## config.mk

```make
export PLATFORM = asap7
export DESIGN_NAME = ma_stage_flat
export DESIGN_NICKNAME = d
export VERILOG_FILES = /design/src/rtl/ma_stage_if.sv /design/src/rtl/ma_stage.sv /design/src/flat_wrapper.sv
export SDC_FILE = /design/constraint.sdc
export NUM_CORES = 1
export LEC_CHECK = 0
export ABC_CLOCK_PERIOD_IN_PS = 510
export BUFFER_PORTS_ARGS = -buffer_cell BUFx2_ASAP7_75t_R
export CAP_MARGIN = 20
export CORE_UTILIZATION = 50
export CORNER = BC
export DETAILED_ROUTE_END_ITERATION = 8
export PLACE_DENSITY = 0.72
export SLEW_MARGIN = 20
export SYNTH_ARGS = -nofsm -noshare
export SYNTH_HDL_FRONTEND = slang
export SYNTH_SLANG_ARGS = --single-unit
export TNS_END_PERCENT = 10
```

## constraint.sdc

```tcl
# times in ps, capacitances in fF
create_clock -name clk -period 510 [get_ports clk]
set_clock_uncertainty 10 [all_clocks]
set_input_delay 102 -clock clk [delete_from_list [all_inputs] [get_ports clk]]
set_output_delay 102 -clock clk [all_outputs]
set_load 5 [all_outputs]
```

## src/rtl/ma_stage_if.sv

```systemverilog
`default_nettype none
// +----------------------------------------------------------------------+
// | Module : ma_stage_if                                                  |
// | Brief  : Data-memory request/response bus between MA and the memory.  |
// | Rev    : 1.0                                                          |
// +----------------------------------------------------------------------+
interface ma_stage_if;
  logic        dmem_req;
  logic        dmem_we;
  logic [29:0] dmem_adr;
  logic [3:0]  dmem_be;
  logic [31:0] dmem_wdata;
  logic [31:0] dmem_rdata;
  logic        dmem_ack;

  modport master (
    output dmem_req, dmem_we, dmem_adr, dmem_be, dmem_wdata,
    input  dmem_rdata, dmem_ack
  );

  modport slave (
    input  dmem_req, dmem_we, dmem_adr, dmem_be, dmem_wdata,
    output dmem_rdata, dmem_ack
  );
endinterface
`default_nettype wire

```

## src/rtl/ma_stage.sv

```systemverilog
`default_nettype none
// +----------------------------------------------------------------------+
// | Module : ma_stage                                                     |
// | Brief  : Memory-access pipeline stage with held-request dmem handshake |
// |          and WB register; MA_MISALIGN_DET_EN enables misalign trapping.|
// | Rev    : 1.0                                                          |
// +----------------------------------------------------------------------+
module ma_stage (
  input  logic        clk,
  input  logic        rst_n,
  input  logic        cmd_ld_ma,
  input  logic        cmd_st_ma,
  input  logic [4:0]  rd_adr_ma,
  input  logic [31:0] rd_data_ma,
  input  logic        wbk_rd_reg_ma,
  input  logic [31:0] st_data_ma,
  input  logic [2:0]  ldst_code_ma,
  input  logic        stall,
  input  logic        rst_pipe,
  ma_stage_if.master  dmem,
  output logic        stall_ma,
  output logic [4:0]  rd_adr_wb,
  output logic        wbk_rd_reg_wb,
  output logic [31:0] wbk_data_wb,
  output logic [31:0] wbk_data_wb2,
  output logic        misalign_ma
);

  typedef enum logic [1:0] {
    ST_IDLE = 2'd0,
    ST_BUSY = 2'd1,
    ST_DONE = 2'd2
  } state_t;

  state_t      r_state;
  logic        r_req;
  logic        r_we;
  logic [29:0] r_adr;
  logic [3:0]  r_be;
  logic [31:0] r_wdata;
  logic        r_ld;
  logic        r_wen;
  logic        r_kill;
  logic [2:0]  r_code;
  logic [1:0]  r_off;
  logic [4:0]  r_rd_adr;
  logic [31:0] r_rdata;
  logic [4:0]  r_rd_adr_wb;
  logic        r_wbk_en;
  logic [31:0] r_wbk_data;
  logic [31:0] r_wbk_data2;

  logic        w_mem;
  logic        w_misalign;
  logic        w_issue;
  logic [1:0]  w_off;
  logic [3:0]  w_be;
  logic [31:0] w_wdata;
  logic [7:0]  w_byte;
  logic [15:0] w_half;
  logic [31:0] w_load;

  assign w_mem    = cmd_ld_ma | cmd_st_ma;
  assign w_off    = rd_data_ma[1:0];
  assign w_issue  = (r_state == ST_IDLE) && w_mem && !w_misalign && !rst_pipe;
  assign stall_ma = w_issue || (r_state == ST_BUSY);

`ifdef MA_MISALIGN_DET_EN
  logic r_misalign;

  assign w_misalign = ((ldst_code_ma[1:0] == 2'b01) && w_off[0]) ||
                      ((ldst_code_ma[1:0] == 2'b10) && (w_off != 2'b00));

  // Pulse only when the offending instruction actually leaves MA.
  always_ff @(posedge clk) begin
    if (!rst_n) begin
      r_misalign <= 1'b0;
    end else begin
      r_misalign <= (r_state == ST_IDLE) && w_mem && w_misalign && !rst_pipe && !stall;
    end
  end

  assign misalign_ma = r_misalign;
`else
  assign w_misalign  = 1'b0;
  assign misalign_ma = 1'b0;
`endif

  always_comb begin
    w_be    = 4'b1111;
    w_wdata = st_data_ma;
    case (ldst_code_ma[1:0])
      2'b00: begin
        w_be    = 4'b0001 << w_off;
        w_wdata = {4{st_data_ma[7:0]}};
      end
      2'b01: begin
        w_be    = 4'b0011 << {w_off[1], 1'b0};
        w_wdata = {2{st_data_ma[15:0]}};
      end
      default: ;
    endcase
  end

  always_comb begin
    w_byte = r_rdata[{r_off, 3'b000} +: 8];
    w_half = r_off[1] ? r_rdata[31:16] : r_rdata[15:0];
    case (r_code)
      3'b000:  w_load = {{24{w_byte[7]}}, w_byte};
      3'b100:  w_load = {24'd0, w_byte};
      3'b001:  w_load = {{16{w_half[15]}}, w_half};
      3'b101:  w_load = {16'd0, w_half};
      default: w_load = r_rdata;
    endcase
  end

  always_ff @(posedge clk) begin
    if (!rst_n) begin
      r_state     <= ST_IDLE;
      r_req       <= 1'b0;
      r_we        <= 1'b0;
      r_adr       <= 30'd0;
      r_be        <= 4'd0;
      r_wdata     <= 32'd0;
      r_ld        <= 1'b0;
      r_wen       <= 1'b0;
      r_kill      <= 1'b0;
      r_code      <= 3'd0;
      r_off       <= 2'd0;
      r_rd_adr    <= 5'd0;
      r_rdata     <= 32'd0;
      r_rd_adr_wb <= 5'd0;
      r_wbk_en    <= 1'b0;
      r_wbk_data  <= 32'd0;
      r_wbk_data2 <= 32'd0;
    end else begin
      case (r_state)
        ST_IDLE: begin
          if (w_issue) begin
            r_state  <= ST_BUSY;
            r_req    <= 1'b1;
            r_we     <= cmd_st_ma;
            r_adr    <= rd_data_ma[31:2];
            r_be     <= w_be;
            r_wdata  <= w_wdata;
            r_ld     <= cmd_ld_ma;
            r_wen    <= wbk_rd_reg_ma;
            r_kill   <= 1'b0;
            r_code   <= ldst_code_ma;
            r_off    <= w_off;
            r_rd_adr <= rd_adr_ma;
          end else if (rst_pipe) begin
            r_wbk_en <= 1'b0;
          end else if (!stall) begin
            // A trapped misaligned access retires here without writing back.
            r_rd_adr_wb <= rd_adr_ma;
            r_wbk_en    <= wbk_rd_reg_ma && !w_mem;
            if (!w_mem) begin
              r_wbk_data  <= rd_data_ma;
              r_wbk_data2 <= r_wbk_data;
            end
          end
        end
        ST_BUSY: begin
          if (rst_pipe) begin
            r_kill <= 1'b1;
          end
          if (dmem.dmem_ack) begin
            r_req   <= 1'b0;
            r_rdata <= dmem.dmem_rdata;
            r_state <= ST_DONE;
          end
        end
        ST_DONE: begin
          r_state     <= ST_IDLE;
          r_rd_adr_wb <= r_rd_adr;
          r_wbk_en    <= r_ld && r_wen && !r_kill && !rst_pipe;
          // Stores leave the WB data pair untouched.
          if (r_ld) begin
            r_wbk_data  <= w_load;
            r_wbk_data2 <= r_wbk_data;
          end
        end
        default: r_state <= ST_IDLE;
      endcase
    end
  end

  assign dmem.dmem_req   = r_req;
  assign dmem.dmem_we    = r_we;
  assign dmem.dmem_adr   = r_adr;
  assign dmem.dmem_be    = r_be;
  assign dmem.dmem_wdata = r_wdata;

  assign rd_adr_wb     = r_rd_adr_wb;
  assign wbk_rd_reg_wb = r_wbk_en;
  assign wbk_data_wb   = r_wbk_data;
  assign wbk_data_wb2  = r_wbk_data2;

endmodule
`default_nettype wire

```

## src/flat_wrapper.sv

```systemverilog
// flat-port wrapper written by rule: the top's interface ports become plain ports
module ma_stage_flat 
  (clk, rst_n, cmd_ld_ma, cmd_st_ma, rd_adr_ma, rd_data_ma, wbk_rd_reg_ma, st_data_ma, ldst_code_ma, stall, rst_pipe, stall_ma, rd_adr_wb, wbk_rd_reg_wb, wbk_data_wb, wbk_data_wb2, misalign_ma, dmem_dmem_req, dmem_dmem_we, dmem_dmem_adr, dmem_dmem_be, dmem_dmem_wdata, dmem_dmem_rdata, dmem_dmem_ack);
  ma_stage_if dmem_i ();
  input  logic clk;
  input  logic rst_n;
  input  logic cmd_ld_ma;
  input  logic cmd_st_ma;
  input  logic [4:0] rd_adr_ma;
  input  logic [31:0] rd_data_ma;
  input  logic wbk_rd_reg_ma;
  input  logic [31:0] st_data_ma;
  input  logic [2:0] ldst_code_ma;
  input  logic stall;
  input  logic rst_pipe;
  output logic stall_ma;
  output logic [4:0] rd_adr_wb;
  output logic wbk_rd_reg_wb;
  output logic [31:0] wbk_data_wb;
  output logic [31:0] wbk_data_wb2;
  output logic misalign_ma;
  output wire logic [$bits(dmem_i.dmem_req)-1:0] dmem_dmem_req;
  output wire logic [$bits(dmem_i.dmem_we)-1:0] dmem_dmem_we;
  output wire logic [$bits(dmem_i.dmem_adr)-1:0] dmem_dmem_adr;
  output wire logic [$bits(dmem_i.dmem_be)-1:0] dmem_dmem_be;
  output wire logic [$bits(dmem_i.dmem_wdata)-1:0] dmem_dmem_wdata;
  input wire logic [$bits(dmem_i.dmem_rdata)-1:0] dmem_dmem_rdata;
  input wire logic [$bits(dmem_i.dmem_ack)-1:0] dmem_dmem_ack;
  assign dmem_dmem_req = dmem_i.dmem_req;
  assign dmem_dmem_we = dmem_i.dmem_we;
  assign dmem_dmem_adr = dmem_i.dmem_adr;
  assign dmem_dmem_be = dmem_i.dmem_be;
  assign dmem_dmem_wdata = dmem_i.dmem_wdata;
  assign dmem_i.dmem_rdata = dmem_dmem_rdata;
  assign dmem_i.dmem_ack = dmem_dmem_ack;
  ma_stage u_core (.clk(clk), .rst_n(rst_n), .cmd_ld_ma(cmd_ld_ma), .cmd_st_ma(cmd_st_ma), .rd_adr_ma(rd_adr_ma), .rd_data_ma(rd_data_ma), .wbk_rd_reg_ma(wbk_rd_reg_ma), .st_data_ma(st_data_ma), .ldst_code_ma(ldst_code_ma), .stall(stall), .rst_pipe(rst_pipe), .dmem(dmem_i), .stall_ma(stall_ma), .rd_adr_wb(rd_adr_wb), .wbk_rd_reg_wb(wbk_rd_reg_wb), .wbk_data_wb(wbk_data_wb), .wbk_data_wb2(wbk_data_wb2), .misalign_ma(misalign_ma));
endmodule
```

# ---- Word level (Yosys, flattened, before mapping)
# Cells that the tools add are included.
dict set report word_totals {
  wordCells 92
  ff_bits 185
  input_bits 112
  output_inout_bits 140
}
dict set report op_classes {
  n_reduce_logical 23
  n_bitwise 1
  shift 3
  n_eq_ne 15
  mux 33
}
# operator count
set op_table {}
lappend op_table {{2-to-1 mux 32 bit} 10}
lappend op_table {{case mux 32 bit (2 select lines)} 3}
lappend op_table {{case mux 32 bit (4 select lines)} 1}
lappend op_table {{indexed part select 32 x 6 -> 8 bit} 1}
lappend op_table {{2-to-1 mux 16 bit} 1}
lappend op_table {{2-to-1 mux 5 bit} 3}
lappend op_table {{!= test 2 bit, second input constant} 6}
lappend op_table {{case mux 5 bit (2 select lines)} 1}
lappend op_table {{AND reduction 3 bit} 3}
lappend op_table {{case mux 4 bit (2 select lines)} 1}
lappend op_table {{2-to-1 mux 1 bit} 7}
lappend op_table {{== test 3 bit, second input constant} 2}
lappend op_table {{logical AND 1 bit} 6}
lappend op_table {{case mux 1 bit (2 select lines)} 3}
lappend op_table {{AND reduction 2 bit} 3}
lappend op_table {{AND reduction 6 bit} 1}
lappend op_table {{== test 2 x 1 -> 1 bit, second input constant} 2}
lappend op_table {{zero test 2 bit} 2}
lappend op_table {{2-to-1 mux 2 bit} 2}
lappend op_table {{!= test 2 x 1 -> 1 bit, second input constant} 2}
lappend op_table {{case mux 2 bit (2 select lines)} 1}
lappend op_table {{AND reduction 4 bit} 1}
lappend op_table {{nonzero test 2 bit} 2}
lappend op_table {{left shift 1 x 2 -> 4 bit, first input constant} 1}
lappend op_table {{other kinds (8)} 10}

# ---- Logic depth before layout (Yosys ltp)
# Gate-level depths: netlist of run 1.
dict set report logic_depth {
  ltp_word 7
  depth_mapped 8
  mapped_depth_nobuf 5
}

# ---- Worst setup path before layout of run 1
# No wires, ideal clock.
dict set report synth_path {
  path_type {in2out}
  from {input cmd_ld_ma}
  to {output stall_ma}
  required_time_ps 398.0
  arrival_time_ps 192.6
  path_buffers 1
  cell_stages 4
  slack_ps 205.4
  cell_sequence {OR2x2 AND3x4 BUFx2 AO21x1}
}
dict set report synth_between {
  elab_chain_len 4
}
# item line
set synth_lines {}
lappend synth_lines {{start: declaration} flat_wrapper.sv:7} ;# input logic cmd_ld_ma;
lappend synth_lines {{bitwise OR 1 bit} ma_stage.sv:63} ;# assign w_mem = cmd_ld_ma | cmd_st_ma;
lappend synth_lines {{logical AND 1 bit (2 in a row)} ma_stage.sv:65} ;# assign w_issue = (r_state == ST_IDLE) && w_mem && !w_misalign && !rst_pipe;
lappend synth_lines {{logical OR 1 bit} ma_stage.sv:66} ;# assign stall_ma = w_issue || (r_state == ST_BUSY);
lappend synth_lines {{end: declaration} flat_wrapper.sv:16} ;# output logic stall_ma;
# Every way passes these cells.

# ---- Final worst setup path of run 1
dict set report layout_path {
  from {register u_core.r_state[0]}
  to {output stall_ma}
}
dict set report layout_between {
  elab_chain_len 4
  elab_cells_between_ends 5
  cone_classes {eq/ne: 1; reduce/logical: 4}
}
# item line
set layout_lines {}
lappend layout_lines {{start: declaration} ma_stage.sv:35} ;# state_t r_state;
lappend layout_lines {{start signal: assignment} ma_stage.sv:119} ;# r_state <= ST_IDLE;
lappend layout_lines {{start signal: assignment} ma_stage.sv:140} ;# r_state <= ST_BUSY;
lappend layout_lines {{start signal: assignment} ma_stage.sv:171} ;# r_state <= ST_DONE;
lappend layout_lines {{zero test 2 bit} ma_stage.sv:65}
lappend layout_lines {{logical AND 1 bit (2 in a row)} ma_stage.sv:65}
lappend layout_lines {{logical OR 1 bit (*)} ma_stage.sv:66}
# Every way passes the cells marked *; elsewhere a longest branch is shown, timed or not.

==> results.tsv, run 1 <==
stage	metric	value	unit
final_layout	Ant. Diodes	0	
yosys	Ys Warns	1	
power_and_ir_drop	Power Internal	997	µW
route	DR pass1 iterations	3	
sta	headroom to the max-slew limit	35.0	%
sta	Max Slew Vio Count	0	
route	DRC viols	0	
floorplan	die extent in y	18.2	µm
route	Iter 0 DRT Violations	363	
route	remaining antenna violation count	0	
setup_path	CP max FO	22	
grt	first-pass GRT wire length	4.71	mm
floorplan	die area	332	µm²
floorplan	# IOs	252	
sta	Final Hold Slack	38.6	ps
outcome	status	complete, no violations	
grt	total track usage	11.1	%
setup_path	CP Capture Type	output pin	
route	Routed wire per std cell	2.30	µm
final_layout	layout cell share with drive strength beyond 1	51.7	%
floorplan	Die W	18.2	µm
sta	period utilization	70.4	%
worst_hold_path	hold path depth	2	
yosys	syn_area_per_cell	0.126	µm²
power_and_ir_drop	Flop pwr share	43.3	%
yosys	post-synth top area cell	DFFHQNx1	
route	M4 routed WL	358	µm
place	HPWL after detailed placement	2.25	mm
power_and_ir_drop	combinational power share	20.5	%
clock_network	Sink Count	185	
floorplan	# rows	59	
clock_network	Bufs on Longest Clock Path	2	
power_and_ir_drop	power per cell area	9220	nW/µm²
yosys	ys async rst share	0	%
clock_network	worst skew pair latency	65	ps
setup_path	Worst EP required	398	ps
power_and_ir_drop	clock group share of total power	36.2	%
setup_path	Crit Path Category	flip-flop to output pin	
place	Final Wtd Congestion	0.560	
yosys	most frequent cells after synthesis	DFFHQNx1, OA211x2, INVx1	
clock_network	number of H-tree levels	4	
power_and_ir_drop	VDD IR max	3.40	mV
setup_path	Worst setup SP type	flip-flop	
power_and_ir_drop	Switching Share	30.3	%
yosys	synthesized cell area	132	µm²
yosys	top cells by area, synth	DFFHQNx1, OA211x2, AO21x1, INVx1, OA21x2	
yosys	most frequent cell after synthesis	DFFHQNx1	
sta	Hold Violations, Final	0	
clock_network	CTS Hold Buffers Added	0	
clock_network	total CTS buffers	17	
run	Max-Cap Viols	0	
final_layout	synth-to-layout area growth	17.9	%
route	DRT Wirelength	3.13	mm
sta	FMAX	2790	MHz
place	I/O Buffers	250	
route	DR vias	10209	
clock_network	Worst-path clk slew	15	ps
worst_hold_path	Hold Crit Class	flip-flop to flip-flop	
floorplan	core area	257	µm²
yosys	post-synthesis sequential area ratio	41.0	%
yosys	Synth Register Bits	185	
sta	Period minus WS final	359	ps
grt	number of global-route vias before repair	8940	
clock_network	root buffer cell	BUFx4	
floorplan	Starting Density	51.1	%
route	top routing layer used	M5	
final_layout	final net count	1343	
clock_network	setup bufs post-CTS	0	
grt	overflow left after global routing	0	
sta	RSZ-0062 raised after global routing	false	
setup_path	critical path data arrival time	247	ps
yosys	Post-Syn Nets	1155	
sta	TNS Setup	0	ps
sta	final setup fails	0	
power_and_ir_drop	leakage	104	nW
yosys	Post-Synthesis Cells	1043	
yosys	Most used DFF post-synth	DFFHQNx1	
route	via/cell ratio	7.50	
yosys	library cells used by synthesis	31	
grt	pin count of the biggest net entering global routing	85	
power_and_ir_drop	Net Switching	434	µW
route	M2 wire length	1.26	mm
yosys	Yosys top cell area share	41.0	%
sta	worst slew pin tran	208	ps
route	M3 Routed Length	1.35	mm
clock_network	CTS tree	done	
clock_network	# resized after CTS	0	
setup_path	R2R cell count	7	
stage by stage:
step	std cells	setup slack, ps	power, mW	cell area (µm²)	utilization [%]
2_1_floorplan	1043	205	0.865	132	-
3_3_place_gp	1324	146	0.926	146	56.9
3_5_place_dp	1326	146	0.929	147	57.2
4_1_cts	1358	147	1.43	154	59.8
5_1_grt	1362	138	1.46	155	60.3
6_report	1362	151	1.43	155	60.3
critical path: stages (launching register included):
cell	delay [ps]
DFFHQNx1	87
INVx1	33
AND2x2	26
AO21x1	17
BUFx2	20
power groups by stage:
stage	combinational, mW	sequential (mW)	clock (mW)
after floorplan	0.237	0.628	0
after global placement	0.290	0.637	0
after detailed placement	0.292	0.637	0
after CTS	0.293	0.619	0.520
after global routing	0.305	0.620	0.535
final	0.294	0.619	0.518
path summary, 6_finish.rpt:
path	slack (ps)	from	end
max reg2reg	197	u_core.r_state[1]$_SDFFE_PN0P_	u_core.wbk_data_wb[13]$_SDFFE_PN0P_
min reg2reg	39	u_core.wbk_data_wb[27]$_SDFFE_PN0P_	u_core.wbk_data_wb[27]$_SDFFE_PN0P_
min	39	u_core.wbk_data_wb[27]$_SDFFE_PN0P_	u_core.wbk_data_wb[27]$_SDFFE_PN0P_
max	151	u_core.r_state[0]$_SDFFE_PN0P_	stall_ma
routing by layer:
metal,GRT usage [%],vias up
M1,-,3931
M2,28.3,5439
M3,19.4,678
M4,3.43,161
M5,3.98,0
M6,0,0
M7,0,-
logic make-up after synthesis:
| logic type | share of synthesized area (%) |
|---|---|
| flops | 41.0 |
| other cells | 0.0333 |
| simple gates | 16.6 |
| compound gates | 31.3 |
| buf+inv | 11.1 |
flip-flops by register name, indices dropped and copies added (netlist names):
| register | cells |
|---|---|
| u_core.dmem.dmem_adr | 30 |
| u_core.dmem.dmem_be | 4 |
| u_core.dmem.dmem_req | 1 |
| u_core.dmem.dmem_wdata | 32 |
| u_core.dmem.dmem_we | 1 |
| u_core.r_code | 3 |
| u_core.r_kill | 1 |
| u_core.r_ld | 1 |
| u_core.r_off | 2 |
| u_core.r_rd_adr | 5 |
| u_core.r_rdata | 32 |
| u_core.r_state | 2 |
| u_core.r_wen | 1 |
| u_core.rd_adr_wb | 5 |
| u_core.wbk_data_wb | 32 |
| u_core.wbk_data_wb2 | 32 |
| u_core.wbk_rd_reg_wb | 1 |
layout by cell type, fill, tap and decap left out, types with 3 or more instances in the layout:
cell type,synthesis,routed
AO211x2,3,3
BUFx3,13,5
AO21x1,109,109
NOR3x1,6,6
OR4x1,7,7
BUFx10,0,16
AOI221x1,7,7
BUFx2,75,249
AO32x1,25,25
NAND3x1,16,16
BUFx16f,0,5
AND2x4,3,3
INVx1,159,159
OA211x2,177,177
INVx8,0,3
OR2x2,62,62
AND3x1,4,4
NAND2x1,63,62
DFFHQNx1,185,185
AND2x2,43,43
OA21x2,55,55
NOR2x1,16,16
layout make-up:
| cell class | instances | area, µm² |
|---|---|---|
| clock buffers | 19 | 4.24 |
| clock inverters | 13 | 2.64 |
| fillers | 1430 | 102 |
| inverters | 160 | 7.01 |
| multi-input cells | 604 | 63.1 |
| flip-flops and latches | 185 | 53.9 |
| well taps | 118 | 3.44 |
| tie cells | 1 | 0.0437 |
| repair buffers | 262 | 20.7 |
Note: power is estimated with default switching activity, not from simulation.
==> run 2: changes to the inputs <==
ABC_AREA = 1   (was not set)
ABC_CLOCK_PERIOD_IN_PS = 310   (was 510)
CORE_UTILIZATION = 49   (was 50)
PLACE_DENSITY = 0.74   (was 0.72)
clock period = 310 ps   (was 510 ps; I/O delays follow)
==> run 2 against run 1 <==
  * Hold slack got worse by 35 ps
  * Sequential power rose by 65%
  * Largest power group unchanged
  * Die area fell by 0.19%
  * Cell area rose by 1.2%
  * Total power rose by 59%
  * Synthesized cell count fell by 2.9%
  * Cell count rose by 3.5%
  * Highest routed layer unchanged
  * Largest cell class unchanged
  * Non-clock buffer count rose by 54
  * Register-to-register slack got worse by 150 ps
==> results.tsv, run 2 <==
stage	metric	value	unit
setup_path	crit path launch	u_core.r_state[1]$_SDFFE_PN0P_	
setup_path	CP max FO	19	
route	M3 Routed Length	1.31	mm
power_and_ir_drop	leakage	91.4	nW
setup_path	Worst EP required	238	ps
yosys	Post-Syn Nets	1125	
sta	Period minus WS final	296	ps
place	placed cell area	147	µm²
sta	Hold Violations, Final	0	
grt	number of global-route vias before repair	9033	
sta	Max Slew Vio Count	0	
final_layout	layout cell share with drive strength beyond 1	32.9	%
final_layout	most frequent cells in the layout	BUFx2, DFFHQNx1, INVx1	
setup_path	Crit Path Category	flip-flop to output pin	
final_layout	commonest non-fill, non-tap cell in the layout	BUFx2	
outcome	status	complete, no violations	
yosys	post-synthesis sequential area ratio	41.9	%
clock_network	CTS tree	done	
yosys	most frequent cell after synthesis	INVx1	
clock_network	worst skew pair latency	66	ps
clock_network	Sink Count	185	
setup_path	R2R Path End	u_core.wbk_data_wb2[25]$_SDFFE_PN0P_	
yosys	Synth Register Bits	185	
yosys	top cells by area, synth	DFFHQNx1, AOI21x1, AO21x1, NAND2x1, INVx1	
clock_network	CTS Hold Buffers Added	27	
final_layout	Finished Cell Area	157	µm²
floorplan	# rows	59	
setup_path	R2R cell count	8	
clock_network	setup bufs post-CTS	0	
sta	period utilization	95.4	%
sta	FMAX	3380	MHz
final_layout	Ant. Diodes	0	
setup_path	CP Capture Type	output pin	
grt	first-pass GRT wire length	4.56	mm
grt	overflow left after global routing	0	
route	via/cell ratio	6.86	
worst_hold_path	hold path depth	3	
setup_path	worst reg2reg setup slack	50	ps
worst_hold_path	Hold Crit Class	input port to flip-flop	
yosys	ys async rst share	0	%
route	Iter 0 DRT Violations	270	
final_layout	final net count	1390	
yosys	syn_area_per_cell	0.127	µm²
clock_network	# resized after CTS	0	
route	DR pass1 iterations	4	
floorplan	Die W	18.2	µm
setup_path	Worst setup SP type	flip-flop	
floorplan	die area	331	µm²
route	Routed wire per std cell	2.11	µm
yosys	synthesized cell area	129	µm²
clock_network	total CTS buffers	17	
place	I/O Buffers	250	
grt	total track usage	10.8	%
route	DRT Wirelength	2.98	mm
route	top routing layer used	M5	
place	HPWL after detailed placement	2.26	mm
power_and_ir_drop	power per cell area	14500	nW/µm²
clock_network	Worst-path clk slew	14	ps
place	Final Wtd Congestion	0.560	
setup_path	worst reg2reg path startpoint	u_core.r_state[0]$_SDFFE_PN0P_	
floorplan	die extent in y	18.2	µm
floorplan	# IOs	252	
worst_hold_path	Worst Hold Launch	cmd_ld_ma	
final_layout	synth-to-layout area growth	22.0	%
sta	Final Hold Slack	3.54	ps
clock_network	number of H-tree levels	4	
floorplan	Starting Density	50.0	%
route	DR vias	9668	
clock_network	Bufs on Longest Clock Path	2	
place	pre-CTS setup slack	52.7	ps
sta	RSZ-0062 raised after global routing	false	
sta	final setup fails	0	
power_and_ir_drop	VDD IR max	5.29	mV
yosys	post-synth top area cell	DFFHQNx1	
yosys	Post-Synthesis Cells	1013	
route	M4 routed WL	334	µm
sta	headroom to the max-slew limit	49.9	%
route	M2 wire length	1.16	mm
sta	setup slack after layout	14.3	ps
power_and_ir_drop	Power Total	2.27	mW
sta	TNS Setup	0	ps
yosys	library cells used by synthesis	29	
route	DRC viols	0	
setup_path	critical path data arrival time	224	ps
yosys	most frequent cells after synthesis	INVx1, DFFHQNx1, AO21x1	
yosys	Most used DFF post-synth	DFFHQNx1	
run	Max-Cap Viols	0	
floorplan	core area	257	µm²
worst_hold_path	Min-Delay Endpoint	u_core.r_ld$_SDFFE_PN0P_	
sta	worst slew pin tran	160	ps
yosys	Ys Warns	1	
clock_network	root buffer cell	BUFx4	
grt	pin count of the biggest net entering global routing	74	
yosys	Yosys top cell area share	41.9	%
route	remaining antenna violation count	0	
[run 2: cell types whose count changed after synthesis, moves of 25 or more]
cell     delta
AND2x2     -27
OA21x2     -39
NAND2x1    +34
AOI21x1    +99
OAI21x1    +60
AO22x1     +61
AO32x1     -25
OA211x2   -145
OR2x2      -62
INVx1      +27
[run 2: layout make-up]
type | instances | area [µm²]
Sequential cell | 185 | 53.9
Multi-Input combinational cell | 567 | 60.8
Tap cell | 118 | 3.44
Clock inverter | 14 | 2.90
Fill cell | 1409 | 100
Tie cell | 1 | 0.0437
Inverter | 190 | 8.40
Clock buffer | 18 | 3.48
Timing Repair Buffer | 316 | 24.0
[run 2: power by group]
part	leakage [nW]	switching [mW]	internal [mW]
sequential	30.3	0.0386	0.986
clock	4.84	0.419	0.360
combinational	56.3	0.281	0.188
[run 2: stage by stage]
step	utilization (%)	instances
after detailed placement	57.3	1332
after floorplan	-	1013
after CTS	60.5	1391
after global routing	61.0	1409
after global placement	57.3	1332
final	61.0	1409
[run 2: cells by family (layout without fill, tap and decap cells)]
group	count (synthesis)	after routing	share of synthesized area (%)
other cells	1	1	0.0340
flops	185	185	41.9
buf+inv	260	538	10.8
simple gates	166	166	12.1
compound gates	401	401	35.1
[run 2: worst max path at each step]
stage / end / slack (ps) / cells after the start
5_1_grt: stall_ma / 5 / 4
4_1_cts: stall_ma / 10 / 4
6_report: stall_ma / 14 / 4
3_5_place_dp: u_core.dmem.dmem_wdata[27]$_SDFFE_PN0P_ / 53 / 8
3_3_place_gp: u_core.dmem.dmem_wdata[27]$_SDFFE_PN0P_ / 56 / 8
2_1_floorplan: u_core.wbk_data_wb2[2]$_SDFFE_PN0P_ / 91 / 9
[run 2: metal layers]
metal | vias to the layer above | track usage (%)
M1 | 3857 | -
M2 | 5098 | 25.9
M3 | 559 | 19.8
M4 | 154 | 4.01
M5 | 0 | 3.78
M6 | 0 | 0
M7 | - | 0
[run 2: worst max-delay path, stage by stage, from the launching register on]
cell	delay, ps
DFFHQNx1	54
INVx2	35
NOR2x1	26
AO21x1	23
BUFx2	20
==> run 3: changes to the inputs <==
BUFFER_PORTS_ARGS = not set   (was -buffer_cell BUFx2_ASAP7_75t_R)
CORE_UTILIZATION = 50   (was 49)
DONT_BUFFER_PORTS = 1   (was not set)
GPL_TIMING_DRIVEN = 0   (was not set)
PLACE_DENSITY = 0.66   (was 0.74)
==> run 3 against run 2 <==
  * First-iteration DRC count shrank 17%
  * Via count fell by 2.6%
  * Global-route usage increased by 0.69 points
  * Cell area decreased by 4.8%
  * Largest cell class unchanged
  * Largest power group unchanged
==> results.tsv, run 3 (synthesis gave the netlist of run 2 again) <==
stage	metric	value	unit
sta	setup slack after layout	34.9	ps
clock_network	worst skew pair latency	64	ps
setup_path	CP max FO	9	
route	DR vias	9419	
sta	period utilization	88.7	%
sta	RSZ-0062 raised after global routing	false	
place	Final Wtd Congestion	0.568	
setup_path	Cell Chain, Critical Path	AND2x2 > AND2x2 > AO21x1	
route	DRT Wirelength	3.15	mm
power_and_ir_drop	Power Internal	1.58	mW
route	Routed wire per std cell	2.42	µm
place	HPWL after detailed placement	2.43	mm
grt	overflow left after global routing	0	
setup_path	delay-heaviest family, CP	flip-flops	
setup_path	crit path launch	u_core.r_state[1]$_SDFFE_PN0P_	
floorplan	Starting Density	50.5	%
power_and_ir_drop	leakage	86.0	nW
power_and_ir_drop	VDD IR max	6.30	mV
setup_path	worst setup path endpoint	stall_ma	
setup_path	R2R Path End	u_core.wbk_data_wb[6]$_SDFFE_PN0P_	
route	remaining antenna violation count	0	
route	DR pass1 iterations	4	
final_layout	commonest non-fill, non-tap cell in the layout	BUFx2	
sta	worst slew pin tran	71.2	ps
setup_path	worst reg2reg setup slack	71	ps
setup_path	worst reg2reg path startpoint	u_core.r_state[1]$_SDFFE_PN0P_	
setup_path	critical path data arrival time	203	ps
sta	FMAX	3640	MHz
route	Iter 0 DRT Violations	224	
sta	final setup fails	0	
floorplan	# rows	59	
setup_path	Worst path depth	3	
floorplan	# IOs	252	
outcome	status	complete, no violations	
final_layout	Ant. Diodes	0	
floorplan	core area	255	µm²
grt	number of global-route vias before repair	8713	
clock_network	CTS tree	done	
power_and_ir_drop	Flop pwr share	44.2	%
clock_network	number of H-tree levels	4	
power_and_ir_drop	Power Total	2.32	mW
grt	pin count of the biggest net entering global routing	20	
grt	first-pass GRT wire length	4.71	mm
place	I/O Buffers	0	
setup_path	CP most frequent cell	AND2x2	
setup_path	Largest stage delay, worst path	54	ps
sta	Hold Violations, Final	0	
setup_path	Worst EP required	238	ps
setup_path	Worst setup SP type	flip-flop	
floorplan	die extent in y	18.0	µm
route	DRC viols	0	
final_layout	synth-to-layout area growth	16.2	%
sta	Period minus WS final	275	ps
route	via/cell ratio	7.22	
power_and_ir_drop	power per cell area	15500	nW/µm²
sta	headroom to the max-slew limit	77.8	%
setup_path	WP buf/inv	0	
sta	TNS Setup	0	ps
power_and_ir_drop	Switching Share	31.6	%
run	Max-Cap Viols	0	
clock_network	Bufs on Longest Clock Path	2	
place	pre-CTS setup slack	59.7	ps
sta	Final Hold Slack	2.03	ps
setup_path	R2R cell count	7	
power_and_ir_drop	clock group share of total power	37.2	%
clock_network	setup bufs post-CTS	0	
floorplan	Die W	18.0	µm
floorplan	die area	325	µm²
setup_path	CP Capture Type	output pin	
clock_network	total CTS buffers	17	
final_layout	final net count	1285	
final_layout	Layout fillers	1391	
worst_hold_path	Hold Crit Class	input port to flip-flop	
setup_path	Crit Path Category	flip-flop to output pin	
sta	Max Slew Vio Count	0	
clock_network	Sink Count	185	
final_layout	most frequent cells in the layout	BUFx2, INVx1, DFFHQNx1	
power_and_ir_drop	combinational power share	18.6	%
setup_path	Slowest cell on crit path	DFFHQNx1	
clock_network	root buffer cell	BUFx4	
clock_network	Worst-path clk slew	16	ps
power_and_ir_drop	Net Switching	731	µW
grt	total track usage	11.5	%
final_layout	layout cell share with drive strength beyond 1	26.7	%
==> run 3: cell count changes in the layout (fill, tap and decap cells not counted), moves of 2 or more <==
cell,before,now
BUFx2,295,193
BUFx4f,1,4
BUFx6f,5,2
BUFx3,15,13
CKINVDCx8,3,1
INVx1,184,186
INVx2,6,4
INVx5,5,3
==> run 3: worst min-delay path: cells and delay by family <==
kind	cells	cell delay, ps
compound gates	2	13
buf+inv	1	13
==> run 3: final cells by class <==
class / count / area (µm²) / area share [%]
plain buffers: 70 / 5.57 / 3.73
clock buffers: 20 / 4.36 / 2.92
clock inverters: 12 / 2.78 / 1.86
inverters: 190 / 8.37 / 5.60
multi-input cells: 567 / 60.7 / 40.6
flip-flops and latches: 185 / 53.9 / 36.1
well taps: 118 / 3.44 / 2.30
tie cells: 1 / 0.0437 / 0.0293
repair buffers: 141 / 10.3 / 6.88
==> run 3: what timing repair did <==
action                     4_1_cts  5_1_grt
hold endpoints to repair       124       12
setup endpoints to repair        0        0
gates resized for setup          0        0
hold buffers                   129       12
==> run 3: worst min path at each step <==
stage | to | cells past startpoint | start
final | u_core.dmem.dmem_wdata[30]$_SDFFE_PN0P_ | 3 | st_data_ma[30]
after global placement | u_core.dmem.dmem_wdata[26]$_SDFFE_PN0P_ | 1 | u_core.dmem.dmem_wdata[26]$_SDFFE_PN0P_
after floorplan | u_core.dmem.dmem_wdata[26]$_SDFFE_PN0P_ | 1 | u_core.dmem.dmem_wdata[26]$_SDFFE_PN0P_
after global routing | u_core.dmem.dmem_adr[14]$_SDFFE_PN0P_ | 2 | rd_data_ma[16]
after detailed placement | u_core.dmem.dmem_wdata[27]$_SDFFE_PN0P_ | 1 | u_core.dmem.dmem_wdata[27]$_SDFFE_PN0P_
after CTS | u_core.dmem.dmem_adr[21]$_SDFFE_PN0P_ | 2 | rd_data_ma[23]
==> run 3: stage by stage <==
step / std cells / area (µm²) / utilization [%]
finish: 1304 / 149 / 58.7
global route: 1304 / 149 / 58.7
CTS: 1292 / 149 / 58.4
detailed placement: 1131 / 132 / 51.9
global placement: 1131 / 132 / 51.9
floorplan: 1013 / 129 / -
==> run 3: power groups by stage <==
| stage | clock network, mW | logic, mW | registers [mW] |
|---|---|---|---|
| after floorplan | 0 | 0.346 | 1.05 |
| after global placement | 0 | 0.383 | 1.05 |
| after detailed placement | 0 | 0.385 | 1.05 |
| after CTS | 0.864 | 0.429 | 1.02 |
| after global routing | 0.888 | 0.450 | 1.03 |
| final | 0.861 | 0.432 | 1.02 |
==> run 3: routing by layer <==
layer	vias up	track usage, %	routed length, µm
M4	167	4.09	344
M6	0	0	0
M1	3647	-	-
M2	4967	27.4	1250
M3	638	21.8	1390
M5	0	3.36	175
M7	-	0	0
